**config.mk**
```make
export PLATFORM = asap7
export DESIGN_NAME = instruction_fetch_flat
export DESIGN_NICKNAME = d
export VERILOG_FILES = /design/src/rtl/up_pkg.sv /design/src/rtl/instruction_fetch_if.sv /design/src/rtl/fetch_skid.sv /design/src/rtl/instruction_fetch.sv /design/src/flat_wrapper.sv
export SDC_FILE = /design/constraint.sdc
export NUM_CORES = 1
export LEC_CHECK = 0
export ABC_CLOCK_PERIOD_IN_PS = 210
export BUFFER_PORTS_ARGS = -buffer_cell BUFx3_ASAP7_75t_R
export CAP_MARGIN = 5
export CORE_ASPECT_RATIO = 0.75
export CORE_MARGIN = 1.5
export CORE_UTILIZATION = 25
export CORNER = BC
export DETAILED_ROUTE_END_ITERATION = 16
export MAX_ROUTING_LAYER = M5
export PLACE_DENSITY = 0.53
export SYNTH_ARGS = -nofsm -noshare
export SYNTH_HDL_FRONTEND = slang
export SYNTH_SLANG_ARGS = --single-unit
export TNS_END_PERCENT = 20
```
**constraint.sdc**
```tcl
# times in ps, capacitances in fF
create_clock -name clk -period 210 [get_ports clk]
set_input_delay 10.5 -clock clk [delete_from_list [all_inputs] [get_ports clk]]
set_output_delay 10.5 -clock clk [all_outputs]
set_load 2 [all_outputs]
```
**src/rtl/up_pkg.sv**
```systemverilog
// up_pkg: shared widths, opcode/section encodings and the
// fetch-state type for the micro-processor pipeline.
`ifndef PM_ID_INS_WIDTH
`define PM_ID_INS_WIDTH 13
`endif

package up_pkg;

  localparam int PC_WIDTH_DEF  = 8;
  localparam int INS_WIDTH_DEF = `PM_ID_INS_WIDTH;
  localparam int OPC_WIDTH     = 5;

  // opcode lives in the top OPC_WIDTH bits of a word
  localparam logic [OPC_WIDTH-1:0] OP_ADD  = 5'b00000;
  localparam logic [OPC_WIDTH-1:0] OP_SUB  = 5'b00001;
  localparam logic [OPC_WIDTH-1:0] OP_LD   = 5'b01000;
  localparam logic [OPC_WIDTH-1:0] OP_ST   = 5'b01001;
  localparam logic [OPC_WIDTH-1:0] OP_JMP  = 5'b10000;
  localparam logic [OPC_WIDTH-1:0] OP_NOP  = 5'b11111;

  localparam logic [1:0] SEC_ALU = 2'b00;
  localparam logic [1:0] SEC_MEM = 2'b01;
  localparam logic [1:0] SEC_CTL = 2'b10;
  localparam logic [1:0] SEC_SYS = 2'b11;

  // opcode 11111 with every enable bit clear
  localparam logic [INS_WIDTH_DEF-1:0] NOP_INS = 13'h1F00;

  typedef enum logic [1:0] {
    FS_START,
    FS_RUN,
    FS_STALL,
    FS_REDIRECT
  } fetch_state_e;

endpackage

```
**src/rtl/instruction_fetch_if.sv**
```systemverilog
// instruction_fetch_if: program-memory port plus the
// decoder-side stall/jump controls and instruction output.
interface instruction_fetch_if
  import up_pkg::*;
#(
  parameter int PC_WIDTH  = PC_WIDTH_DEF,
  parameter int INS_WIDTH = INS_WIDTH_DEF
);

  logic [PC_WIDTH-1:0]  PM_Addr;
  logic [INS_WIDTH-1:0] PM_Data;
  logic                 Stall;
  logic                 Jump;
  logic [PC_WIDTH-1:0]  JumpAddr;
  logic [INS_WIDTH-1:0] Ins;
  logic                 Ins_Valid;
  logic [PC_WIDTH-1:0]  Ins_PC;

  modport master (
    output PM_Addr,
    input  PM_Data,
    input  Stall,
    input  Jump,
    input  JumpAddr,
    output Ins,
    output Ins_Valid,
    output Ins_PC
  );

  modport slave (
    input  PM_Addr,
    output PM_Data,
    output Stall,
    output Jump,
    output JumpAddr,
    input  Ins,
    input  Ins_Valid,
    input  Ins_PC
  );

endinterface

```
**src/rtl/fetch_skid.sv**
```systemverilog
// fetch_skid: one-entry holding register that parks the
// in-flight fetch word while the decoder stalls.
module fetch_skid #(
  parameter int W = 21
) (
  input  logic         clk,
  input  logic         rst,
  input  logic         clear,
  input  logic         load,
  input  logic         take,
  input  logic [W-1:0] d,
  output logic [W-1:0] q,
  output logic         full
);

  // clear beats load, load beats take
  always_ff @(posedge clk) begin
    if (rst || clear) begin
      full <= 1'b0;
      q    <= '0;
    end else if (load) begin
      full <= 1'b1;
      q    <= d;
    end else if (take) begin
      full <= 1'b0;
    end
  end

endmodule

```
**src/rtl/instruction_fetch.sv**
```systemverilog
// instruction_fetch: PC sequencer for a synchronous program
// memory; FETCH_SKID_EN selects a zero-bubble stall buffer.
module instruction_fetch
  import up_pkg::*;
#(
  parameter int PC_WIDTH  = 8,
  parameter int INS_WIDTH = `PM_ID_INS_WIDTH
) (
  input  logic              clk,
  input  logic              rst,
  instruction_fetch_if.master bus
);

  localparam logic [INS_WIDTH-1:0] NOP =
    INS_WIDTH'(NOP_INS);

  fetch_state_e         state;
  logic [PC_WIDTH-1:0]  fpc;
  logic [PC_WIDTH-1:0]  issued_addr;
  logic                 pending;
  logic [INS_WIDTH-1:0] ins_q;
  logic                 ins_valid_q;
  logic [PC_WIDTH-1:0]  ins_pc_q;

  logic                 skid_full;
  logic [INS_WIDTH-1:0] skid_ins;
  logic [PC_WIDTH-1:0]  skid_pc;

  assign bus.PM_Addr   = fpc;
  assign bus.Ins       = ins_q;
  assign bus.Ins_Valid = ins_valid_q;
  assign bus.Ins_PC    = ins_pc_q;

`ifdef FETCH_SKID_EN
  logic                          skid_load;
  logic                          skid_take;
  logic [INS_WIDTH+PC_WIDTH-1:0] skid_q;

  assign skid_load = bus.Stall &&
                     state != FS_STALL &&
                     pending;
  assign skid_take = !bus.Stall &&
                     state == FS_STALL;
  assign {skid_ins, skid_pc} = skid_q;

  fetch_skid #(
    .W (INS_WIDTH + PC_WIDTH)
  ) u_skid (
    .clk   (clk),
    .rst   (rst),
    .clear (bus.Jump),
    .load  (skid_load),
    .take  (skid_take),
    .d     ({bus.PM_Data, issued_addr}),
    .q     (skid_q),
    .full  (skid_full)
  );
`else
  assign skid_full = 1'b0;
  assign skid_ins  = NOP;
  assign skid_pc   = '0;
`endif

  // fetch sequencer: reset > jump > stall > advance
  always_ff @(posedge clk) begin
    if (rst) begin
      state       <= FS_START;
      fpc         <= '0;
      issued_addr <= '0;
      pending     <= 1'b0;
      ins_q       <= NOP;
      ins_valid_q <= 1'b0;
      ins_pc_q    <= '0;
    end else if (bus.Jump) begin
      state       <= FS_REDIRECT;
      fpc         <= bus.JumpAddr;
      pending     <= 1'b0;
      ins_q       <= NOP;
      ins_valid_q <= 1'b0;
    end else if (bus.Stall) begin
      if (state != FS_STALL) begin
`ifndef FETCH_SKID_EN
        // drop the in-flight word, re-issue it later
        if (pending) begin
          fpc <= issued_addr;
        end
`endif
        pending <= 1'b0;
      end
      state <= FS_STALL;
    end else begin
      if (state == FS_STALL) begin
        ins_q       <= skid_full ? skid_ins : NOP;
        ins_valid_q <= skid_full;
        ins_pc_q    <= skid_full ? skid_pc : ins_pc_q;
      end else begin
        ins_q       <= pending ? bus.PM_Data : NOP;
        ins_valid_q <= pending;
        ins_pc_q    <= issued_addr;
      end
      issued_addr <= fpc;
      pending     <= 1'b1;
      fpc         <= fpc + PC_WIDTH'(1);
      state       <= FS_RUN;
    end
  end

endmodule

```
**src/flat_wrapper.sv**
```systemverilog
// flat-port wrapper written by rule: the top's interface ports become plain ports
module instruction_fetch_flat import up_pkg::*;
#(
  parameter int PC_WIDTH  = 8,
  parameter int INS_WIDTH = `PM_ID_INS_WIDTH
)
  (clk, rst, bus_PM_Addr, bus_PM_Data, bus_Stall, bus_Jump, bus_JumpAddr, bus_Ins, bus_Ins_Valid, bus_Ins_PC);
  instruction_fetch_if #(.PC_WIDTH(PC_WIDTH), .INS_WIDTH(INS_WIDTH)) bus_i ();
  input  logic clk;
  input  logic rst;
  output wire logic [$bits(bus_i.PM_Addr)-1:0] bus_PM_Addr;
  input wire logic [$bits(bus_i.PM_Data)-1:0] bus_PM_Data;
  input wire logic [$bits(bus_i.Stall)-1:0] bus_Stall;
  input wire logic [$bits(bus_i.Jump)-1:0] bus_Jump;
  input wire logic [$bits(bus_i.JumpAddr)-1:0] bus_JumpAddr;
  output wire logic [$bits(bus_i.Ins)-1:0] bus_Ins;
  output wire logic [$bits(bus_i.Ins_Valid)-1:0] bus_Ins_Valid;
  output wire logic [$bits(bus_i.Ins_PC)-1:0] bus_Ins_PC;
  assign bus_PM_Addr = bus_i.PM_Addr;
  assign bus_i.PM_Data = bus_PM_Data;
  assign bus_i.Stall = bus_Stall;
  assign bus_i.Jump = bus_Jump;
  assign bus_i.JumpAddr = bus_JumpAddr;
  assign bus_Ins = bus_i.Ins;
  assign bus_Ins_Valid = bus_i.Ins_Valid;
  assign bus_Ins_PC = bus_i.Ins_PC;
  instruction_fetch #(.PC_WIDTH(PC_WIDTH), .INS_WIDTH(INS_WIDTH)) u_core (.clk(clk), .rst(rst), .bus(bus_i));
endmodule
```
Yosys cells after proc, flatten, opt, wreduce, memory -nomap -nowiden
Cells that the tools add are included.
{"block": "word_totals", "regBits": 41, "out_inout_bits": 30}
{"block": "op_classes", "mux": 12, "n_addsub": 1, "n_eq_ne": 5, "reduce_logical": 4, "bitwise_logic": 3}
{"cell": "$mux 8", "count": 5}
{"cell": "$mux 13", "count": 2}
{"cell": "$add 8x1->8 const B", "count": 1}
{"cell": "$ne 3x1->1 const B", "count": 2}
{"cell": "$mux 2", "count": 2}
{"cell": "$reduce_and 2->1", "count": 2}
{"cell": "$mux 1", "count": 3}
{"cell": "$not 1->1", "count": 3}
{"cell": "$reduce_and 3->1", "count": 1}
{"cell": "$eq 2x2->1 const B", "count": 1}
{"cell": "$ne 2x1->1 const B", "count": 1}
{"cell": "$ne 2x2->1 const B", "count": 1}
{"cell": "$reduce_or 2->1", "count": 1}

Longest topological paths before layout
Gate-level depths: netlist of the first run.
{"block": "depth", "depth_word": 4, "mapped_depth": 7, "ltp_nobuf": 5}

Least setup slack after synthesis of the first run
OpenSTA, ideal clock, no wires.
{"block": "synth_path", "path_kind": "flip-flop to flip-flop", "startpoint": "register u_core.fpc[0], in the netlist u_core.bus.PM_Addr[0]", "endpoint": "register u_core.fpc[7], in the netlist u_core.bus.PM_Addr[7]", "path_slack_ps": 34.5, "path_stages_with_launch": 6, "period_less_slack_ps": 175.5, "setup_ps": 15.3, "arrival_ps": 160.2, "path_cell_list": "DFFHQNx1 > OR4x1 > OR3x2 > NOR2x1 > AO221x1 > AO32x2"}
{"block": "synth_between", "elab_chain_len": 3}
{"element": "start: declaration", "line": "instruction_fetch.sv:18", "rtl": "logic [PC_WIDTH-1:0] fpc;"}
{"element": "start signal: assignment", "line": "instruction_fetch.sv:76", "rtl": "fpc <= bus.JumpAddr;"}
{"element": "start signal: assignment", "line": "instruction_fetch.sv:85", "rtl": "fpc <= issued_addr;"}
{"element": "start signal: assignment", "line": "instruction_fetch.sv:103", "rtl": "fpc <= fpc + PC_WIDTH'(1);"}
{"element": "$add 8x1->8", "line": "instruction_fetch.sv:103"}
{"element": "$mux 8", "line": "instruction_fetch.sv:80", "rtl": "end else if (bus.Stall) begin"}
{"element": "$mux 8", "line": "instruction_fetch.sv:74", "rtl": "end else if (bus.Jump) begin"}
No other way between the ends.
A chain may end at the register's enable or synchronous reset.

Final worst setup path of the first run
{"block": "layout_path", "startpoint": "register u_core.fpc[1], in the netlist u_core.bus.PM_Addr[1]", "endpoint": "register u_core.fpc[7], in the netlist u_core.bus.PM_Addr[7]"}
Same word-level chain as after synthesis.

==> results.md, run 1 <==
* Status: completed
* CTS-repair resized insts at 0
* Pin count of the biggest net entering global routing at 26
* Most common cell after layout, fill and taps aside: BUFx3
* Die area at 186.4 µm²
* Commonest cells after routing, fill and taps aside: BUFx3 (58), INVx1 (48), DFFHQNx1 (41)
* Critical path required time at 246 ps
* Setup Skew at 2.484 ps
* Max_cap viols at 0
* Post-DP Area at 34.04 µm²
* Peak supply drop at 3.055 mV
* Mapped Cells at 225
* Synthesized area per cell at 0.1256 µm²
* CTS Buf Count at 5
* Non-Filler Instances at 365
* Sum of buffers and inverters on the critical path at 0
* Seq/Total Area, Yosys at 42.31%
* Slew HR at 69.62%
* Fin Setup TNS at 0 ps
* WS Path Type: reg2reg
* Count of final setup violators at 0
* Final #Nets at 323
* CTS root buf: BUFx4
* Highest Clock Rate at 5644 MHz
* Number of distinct library cells after synthesis at 27
* Ant. Diodes at 0
* Core footprint at 109.2 µm²
* Crit path arrival time at 214 ps
* Share of layout cells above drive strength 1 at 45.15%
* Port bufs at 54
* Worst path top cell family by delay: simple AND/OR/NAND/NOR gates
* Number of H-tree levels at 2
* Cell area after layout at 36.39 µm²
* Starting Density at 25.87%
* CP max FO at 5
* Leakage power at 0.02294 µW
* Detailed-route vias per instance at 5.888
* Final hold vios at 0
* Fillcell total at 545
* Worst r2r src: u_core.bus.PM_Addr[1]
* Area Overhead vs Synth at 28.79%
* Worst setup path startpoint: u_core.bus.PM_Addr[1]
* Die height at 12.21 µm
* Final period util at 84.37%
* Cell breakdown of the critical path: OR4x1 -> OR3x2 -> NOR2x1 -> AO221x1 -> AO32x2
* Total wire length at 664 µm
* Ports at 55
* Post-Syn Nets at 250
* DRC at 0
* Critical path startpoint category: flop
* Post-route ant nets at 0
* Min Clock Period, post-route at 177.2 ps
* Cells after DPL at 338
* Final Max Slew Viols at 0
* Yosys Warn Count at 1
* Gr ovfl total at 0
* Cell at the slowest stage of the critical path: DFFHQNx1
* Cell row count at 33
* Worst-path clk slew at 19 ps
* Clock Sinks at 41
* Crit path capture type: flop
* DR vias at 2149
* GPL Wtd Cong at 0.5798
* First-pass GRT wire length at 1039 µm
* RSZ-0062 raised after global routing: no
* Die W at 15.28 µm
* Clock Latency Late Sink at 43 ps
* GRT Util Overall at 5.702%
* Hpwl dp at 486.1 µm
* Length of the first detailed-routing pass in iterations at 4
* Synthesized area at 28.26 µm²
* Slowest stage delay, CP at 50 ps
* DRT iter0 DRCs at 47
* CTS Buffer Depth at 2
* Mean routed wirelength per cell at 1.819 µm
* Pwr dens at 17720 mW/mm²
* Worst Hold Class: in2reg
* TritonCTS clock tree: done
* Worst hold start: bus_PM_Data[9]
* Worst Max-Slew Pin Slew at 97.20 ps
* Vias in the first global route at 2054
* FF+latch count, synth at 41
layer usage:
| metal | routed length [µm] | global-route usage [%] | vias up | part of all wire (%) |
|---|---|---|---|---|
| M3 | 259 | 7.066 | 134 | 39 |
| M4 | 57 | 1.940 | 40 | 8.6 |
| M6 | 0 | - | 0 | 0 |
| M1 | - | - | 879 | - |
| M2 | 299 | 10.93 | 1096 | 45 |
| M7 | 0 | - | - | 0 |
| M5 | 47 | 1.723 | 0 | 7.1 |
worst reg2reg max path, delay by kind of cell (launching register included):
kind / cells / stage delay (ps)
DFF: 1 / 50
AOI/OAI and AO/OA: 2 / 42
and+or+nand+nor: 3 / 81
metrics by stage:
| step | total power [µW] | setup slack [ps] | util [%] | hold WS (ps) |
|---|---|---|---|---|
| final | 644.8 | 32.82 | 33.32 | 0.5222 |
| after global routing | 664.3 | 29.11 | 33.32 | 0.6818 |
| after CTS | 650.7 | 33.17 | 33.32 | 0.3074 |
| after detailed placement | 439.6 | 28.55 | 31.17 | 27.52 |
| after global placement | 440.1 | 31.80 | 31.17 | 27.60 |
| after floorplan | 406.1 | 34.52 | - | 23.29 |
cells by family (layout without fill, tap and decap cells):
logic type | count (synthesis) | in the layout | synth area share [%]
xor gates and xnor gates | 1 | 1 | 0.5676
AOI/OAI and AO/OA | 58 | 58 | 24.77
and+or+nand+nor | 65 | 65 | 20.43
buffers and inverters | 60 | 134 | 11.92
DFF | 41 | 41 | 42.31
synth_stat cells, drive strengths merged:
cell	n	area share, %
OA211	17	7.0
INV	49	7.6
NOR2	5	1.5
OR3	6	2.1
NAND2	25	7.7
OAI21	1	0.41
AO221	4	2.1
AO21	8	2.5
AO32	2	0.88
AOI211	4	2.5
XOR2	1	0.57
AND3	5	1.5
BUF	11	4.3
AND2	18	5.6
DFFHQN	41	42
OA21	6	2.2
AND4	1	0.36
AOI21	3	1.2
OR4	1	0.36
OR2	4	1.2
AO22	13	6.0
cell type report:
cell class,count,area [µm²],area share [%]
multi-input combinational,124,12.93,35.54
sequential,41,11.96,32.85
timing repair buffer,77,6.459,17.75
inverter,49,2.158,5.929
tap,66,1.925,5.288
clock buffer,7,0.8602,2.364
clock inverter,1,0.1021,0.2804
final timing paths:
path	to	slack [ps]	cells after the start
worst max-delay path	u_core.bus.PM_Addr[7]	33	5
worst min-delay path	u_core.bus.Ins[9]	0.5	5
worst max register to register	u_core.bus.PM_Addr[7]	33	5
worst min register to register	u_core.issued_addr[4]	40	1
power by group:
group	leakage, µW	total (µW)	switching (µW)	internal, µW
Clock	0.000777	209	104	105
Combinational	0.0157	117	54.4	62.5
Sequential	0.00647	319	9.86	309
Total	0.0229	645	168	476
timing repair:
action                                 CTS  global route
setup buffers                            0             0
endpoints found under the hold margin   23             0
hold buffers                            19             0
flip-flops by register name, summed over array words and instances (netlist names):
| signal | count |
|---|---|
| u_core.bus.Ins | 13 |
| u_core.bus.Ins_PC | 8 |
| u_core.bus.PM_Addr | 8 |
| u_core.issued_addr | 8 |
| u_core.state | 2 |
| u_core.bus.Ins_Valid | 1 |
| u_core.pending | 1 |
(Power assumes the default switching activity.)
==> run 2, diff against run 1 <==
--- a/config.mk
+++ b/config.mk
@@ -5,7 +5,8 @@
 export SDC_FILE = /design/constraint.sdc
 export NUM_CORES = 1
 export LEC_CHECK = 0
-export ABC_CLOCK_PERIOD_IN_PS = 210
+export ABC_AREA = 1
+export ABC_CLOCK_PERIOD_IN_PS = 163
 export BUFFER_PORTS_ARGS = -buffer_cell BUFx3_ASAP7_75t_R
 export CAP_MARGIN = 5
 export CORE_ASPECT_RATIO = 0.75
@@ -14,7 +15,7 @@
 export CORNER = BC
 export DETAILED_ROUTE_END_ITERATION = 16
 export MAX_ROUTING_LAYER = M5
-export PLACE_DENSITY = 0.53
+export PLACE_DENSITY = 0.54
 export SYNTH_ARGS = -nofsm -noshare
 export SYNTH_HDL_FRONTEND = slang
 export SYNTH_SLANG_ARGS = --single-unit
==> constraint.sdc (replaced) <==
# times in ps, capacitances in fF
create_clock -name clk -period 163 [get_ports clk]
set_input_delay 8.15 -clock clk [delete_from_list [all_inputs] [get_ports clk]]
set_output_delay 8.15 -clock clk [all_outputs]
set_load 2 [all_outputs]
==> results.md, run 2 <==
* Clock Latency Late Sink at 43 ps (about the same)
* Clock share of power at 33.9% (+1.5 points)
* Synth top area share at 38.57% (-3.7 points)
* Worst path top cell family by delay: buffers and inverters
* CTS-repair resized insts at 0 (unchanged)
* Most common cell after layout, fill and taps aside: BUFx3
* Count leader, synth: INVx1
* Multi-input logic area at 15.34 µm² (+19%)
* FF+latch count, synth at 41 (unchanged)
* Worst Hold Class: in2reg
* Number of distinct library cells after synthesis at 27 (unchanged)
* Worst-path clk slew at 19 ps (about the same)
* Highest routed layer: M5
* Mean routed wirelength per cell at 1.611 µm (-11%)
* Crit path arrival time at 188 ps (-25 ps)
* Ports at 55 (unchanged)
* Combinational power share at 20.6% (+2.5 points)
* Pwr dens at 21910 mW/mm² (+24%)
* Total wire length at 683 µm (+2.9%)
* DR vias at 2330 (+8.4%)
* Die W at 15.86 µm (+3.8%)
* Final Util at 34.37% (+1.1 points)
* Area Overhead vs Synth at 34.10%
* Register Area at 11.96 µm² (unchanged)
* Max_cap viols at 0 (unchanged)
* M3 wire len at 270 µm (+4.2%)
* Seq/Total Area, Yosys at 38.57% (-3.7 points)
* Starting Density at 25.63% (-0.24 points)
* Max reg flops at 13 (unchanged)
* TritonCTS clock tree: done
* Length of the first detailed-routing pass in iterations at 2 (-2)
* Post-Syn Nets at 278 (+11%)
* Cell breakdown of the critical path: INVx1 -> OAI21x1 -> NAND2x2 -> INVx6 -> AOI21x1 -> BUFx2 -> AOI21x1 -> BUFx2
* Fin Setup TNS at 0 ps (unchanged)
* Peak supply drop at 4.885 mV (+60%)
* Final period util at 93.13% (+8.8 points)
* Core footprint at 120.9 µm² (+11%)
* CTS Buf Count at 5 (unchanged)
* NetSw at 249.3 µW (+48%)
* Port bufs at 54 (unchanged)
* Commonest cells in the netlist: INVx1 (48), DFFHQNx1 (41), AOI21x1 (25)
* DRC at 0 (unchanged)
* Mapped Cells at 253 (+12%)
* First-pass GRT wire length at 1101 µm (+6.0%)
* Critical path required time at 200 ps (-47 ps)
* Post-DP Area at 37.37 µm² (+9.8%)
* Slew HR at 74.59% (+5.0 points)
* Clock Sinks at 41 (unchanged)
* Hpwl dp at 525.3 µm (+8.1%)
* Length of routed M4 wiring at 52 µm (-8.8%)
* Commonest cells after routing, fill and taps aside: BUFx3 (63), INVx1 (48), BUFx2 (42)
* Leakage power at 0.02577 µW (+12%)
* Sequential share of power at 45.5% (-4.0 points)
* Count of final setup violators at 0 (unchanged)
* Vias in the first global route at 2307 (+12%)
* Cell area after layout at 41.57 µm² (+14%)
* Detailed-route vias per instance at 5.495 (-6.7%)
* Share of layout cells above drive strength 1 at 44.35% (-0.80 points)
* Die area at 200.5 µm² (+7.5%)
* Status: completed
* Die height at 12.64 µm (+3.6%)
* CP max FO at 7 (+2)
* Highest Clock Rate at 6587 MHz (+17%)
* Gr ovfl total at 0 (unchanged)
* Final #Nets at 378 (+17%)
* CTS root buf: BUFx4
* Synthesized area at 31.00 µm² (+9.7%)
* Sum of buffers and inverters on the critical path at 4 (+4)
* Fillcell total at 623 (+14%)
* DRT iter0 DRCs at 27 (-43%)
* Ant. Diodes at 0 (unchanged)
* Pin count of the biggest net entering global routing at 17 (-35%)
* Cell row count at 35 (+6.1%)
* Min Hold Slack at 0.8953 ps (+0.3731 ps)
* Critical path startpoint category: flop
* Non-Filler Instances at 424 (+16%)
* Number of H-tree levels at 2 (unchanged)
* Min Clock Period, post-route at 151.8 ps (-25.38 ps)
* CTS Buffer Depth at 2 (unchanged)
* Post-synth top flop: DFFHQNx1
* P_int at 661.3 µW (+39%)
* Setup Skew at 2.868 ps (+0.3840 ps)
* WS Path Type: reg2reg
* Cells after DPL at 374 (+11%)
* Ys async rst share at 0% (unchanged)
* Cell at the slowest stage of the critical path: DFFHQNx1
* Crit path capture type: flop
* Post-route ant nets at 0 (unchanged)
* Synthesized area per cell at 0.1225 µm² (-2.4%)
* GPL Wtd Cong at 0.5767 (-0.53%)
* Worst Max-Slew Pin Slew at 81.32 ps (-15.89 ps)
* Slowest stage delay, CP at 41 ps (-9 ps)
* Final hold vios at 0 (unchanged)
* Yosys top cell by area: DFFHQNx1
* Sw frac at 27.37% (+1.3 points)
* Final Max Slew Viols at 0 (unchanged)
* GRT Util Overall at 5.632% (-0.071 points)
* Yosys Warn Count at 1 (unchanged)
* Largest cells by area after synthesis: DFFHQNx1 (39%), AOI21x1 (9.4%), INVx1 (6.8%)
* M2 WL at 318 µm (+6.4%)
* RSZ-0062 raised after global routing: no
-- run 2: changes by cell type after synthesis, sizes merged, moves of 4 or more --
cell and delta:
OA211 -16, OR2 -4, AOI21 +22, NAND2 -4
AO22 -13, AO221 -4, NOR2 +19, OAI21 +11
OA21 +10, OR3 -6, AO21 +10
-- run 2: power groups by stage --
| stage | logic (µW) | clock network (µW) | registers (µW) |
|---|---|---|---|
| 2_1_floorplan | 122 | 0 | 427 |
| 4_1_cts | 189 | 313 | 414 |
| 3_5_place_dp | 168 | 0 | 429 |
| 6_report | 187 | 309 | 414 |
| 3_3_place_gp | 168 | 0 | 428 |
| 5_1_grt | 197 | 324 | 415 |
-- run 2: cells by family after synthesis --
group	Yosys count	synth area share, %
simple gates	70	21.68
buf+inv	64	11.95
flops	41	38.57
compound gates	78	27.80
-- run 2: per-stage QoR --
stage	setup slack, ps	power, µW
finish	11.19	910.6
global route	6.421	936.4
CTS	11.23	916.4
detailed placement	19.38	596.3
global placement	21.32	596.1
floorplan	16.19	548.4
-- run 2: routing by layer --
layer,global-route usage (%),vias to the layer above
M3,7.121,114
M5,2.045,0
M4,1.690,43
M2,10.56,1187
M6,-,0
M1,-,986
M7,-,-
-- run 2: path summary, 6_finish.rpt --
path / slack (ps) / endpoint / startpoint / cells after the start
worst max-delay path: 11 / u_core.bus.PM_Addr[1] / u_core.state[0] / 8
worst min-delay path: 0.9 / u_core.bus.PM_Addr[5] / bus_JumpAddr[5] / 6
worst max register to register: 11 / u_core.bus.PM_Addr[1] / u_core.state[0] / 8
worst min register to register: 42 / u_core.issued_addr[4] / u_core.issued_addr[4] / 1
-- run 2: worst register-to-register path, delay by kind of cell, from the launching register on --
kind / cells / stage delay [ps]
flops: 1 / 41
buf+inv: 4 / 54
compound gates: 3 / 33
simple gates: 1 / 18
-- run 2: repair_timing --
action,4_1_cts,5_1_grt
hold buffers,42,0
setup endpoints to repair,0,0
endpoints found under the hold margin,34,0
setup buffers,0,0
-- run 2: cell type report --
type / count / area share [%]
Inverter: 52 / 6.068
Timing Repair Buffer: 105 / 20.62
Sequential cell: 41 / 28.76
Clock inverter: 1 / 0.1754
Clock buffer: 7 / 2.561
Multi-Input combinational cell: 148 / 36.90
Tap cell: 70 / 4.911
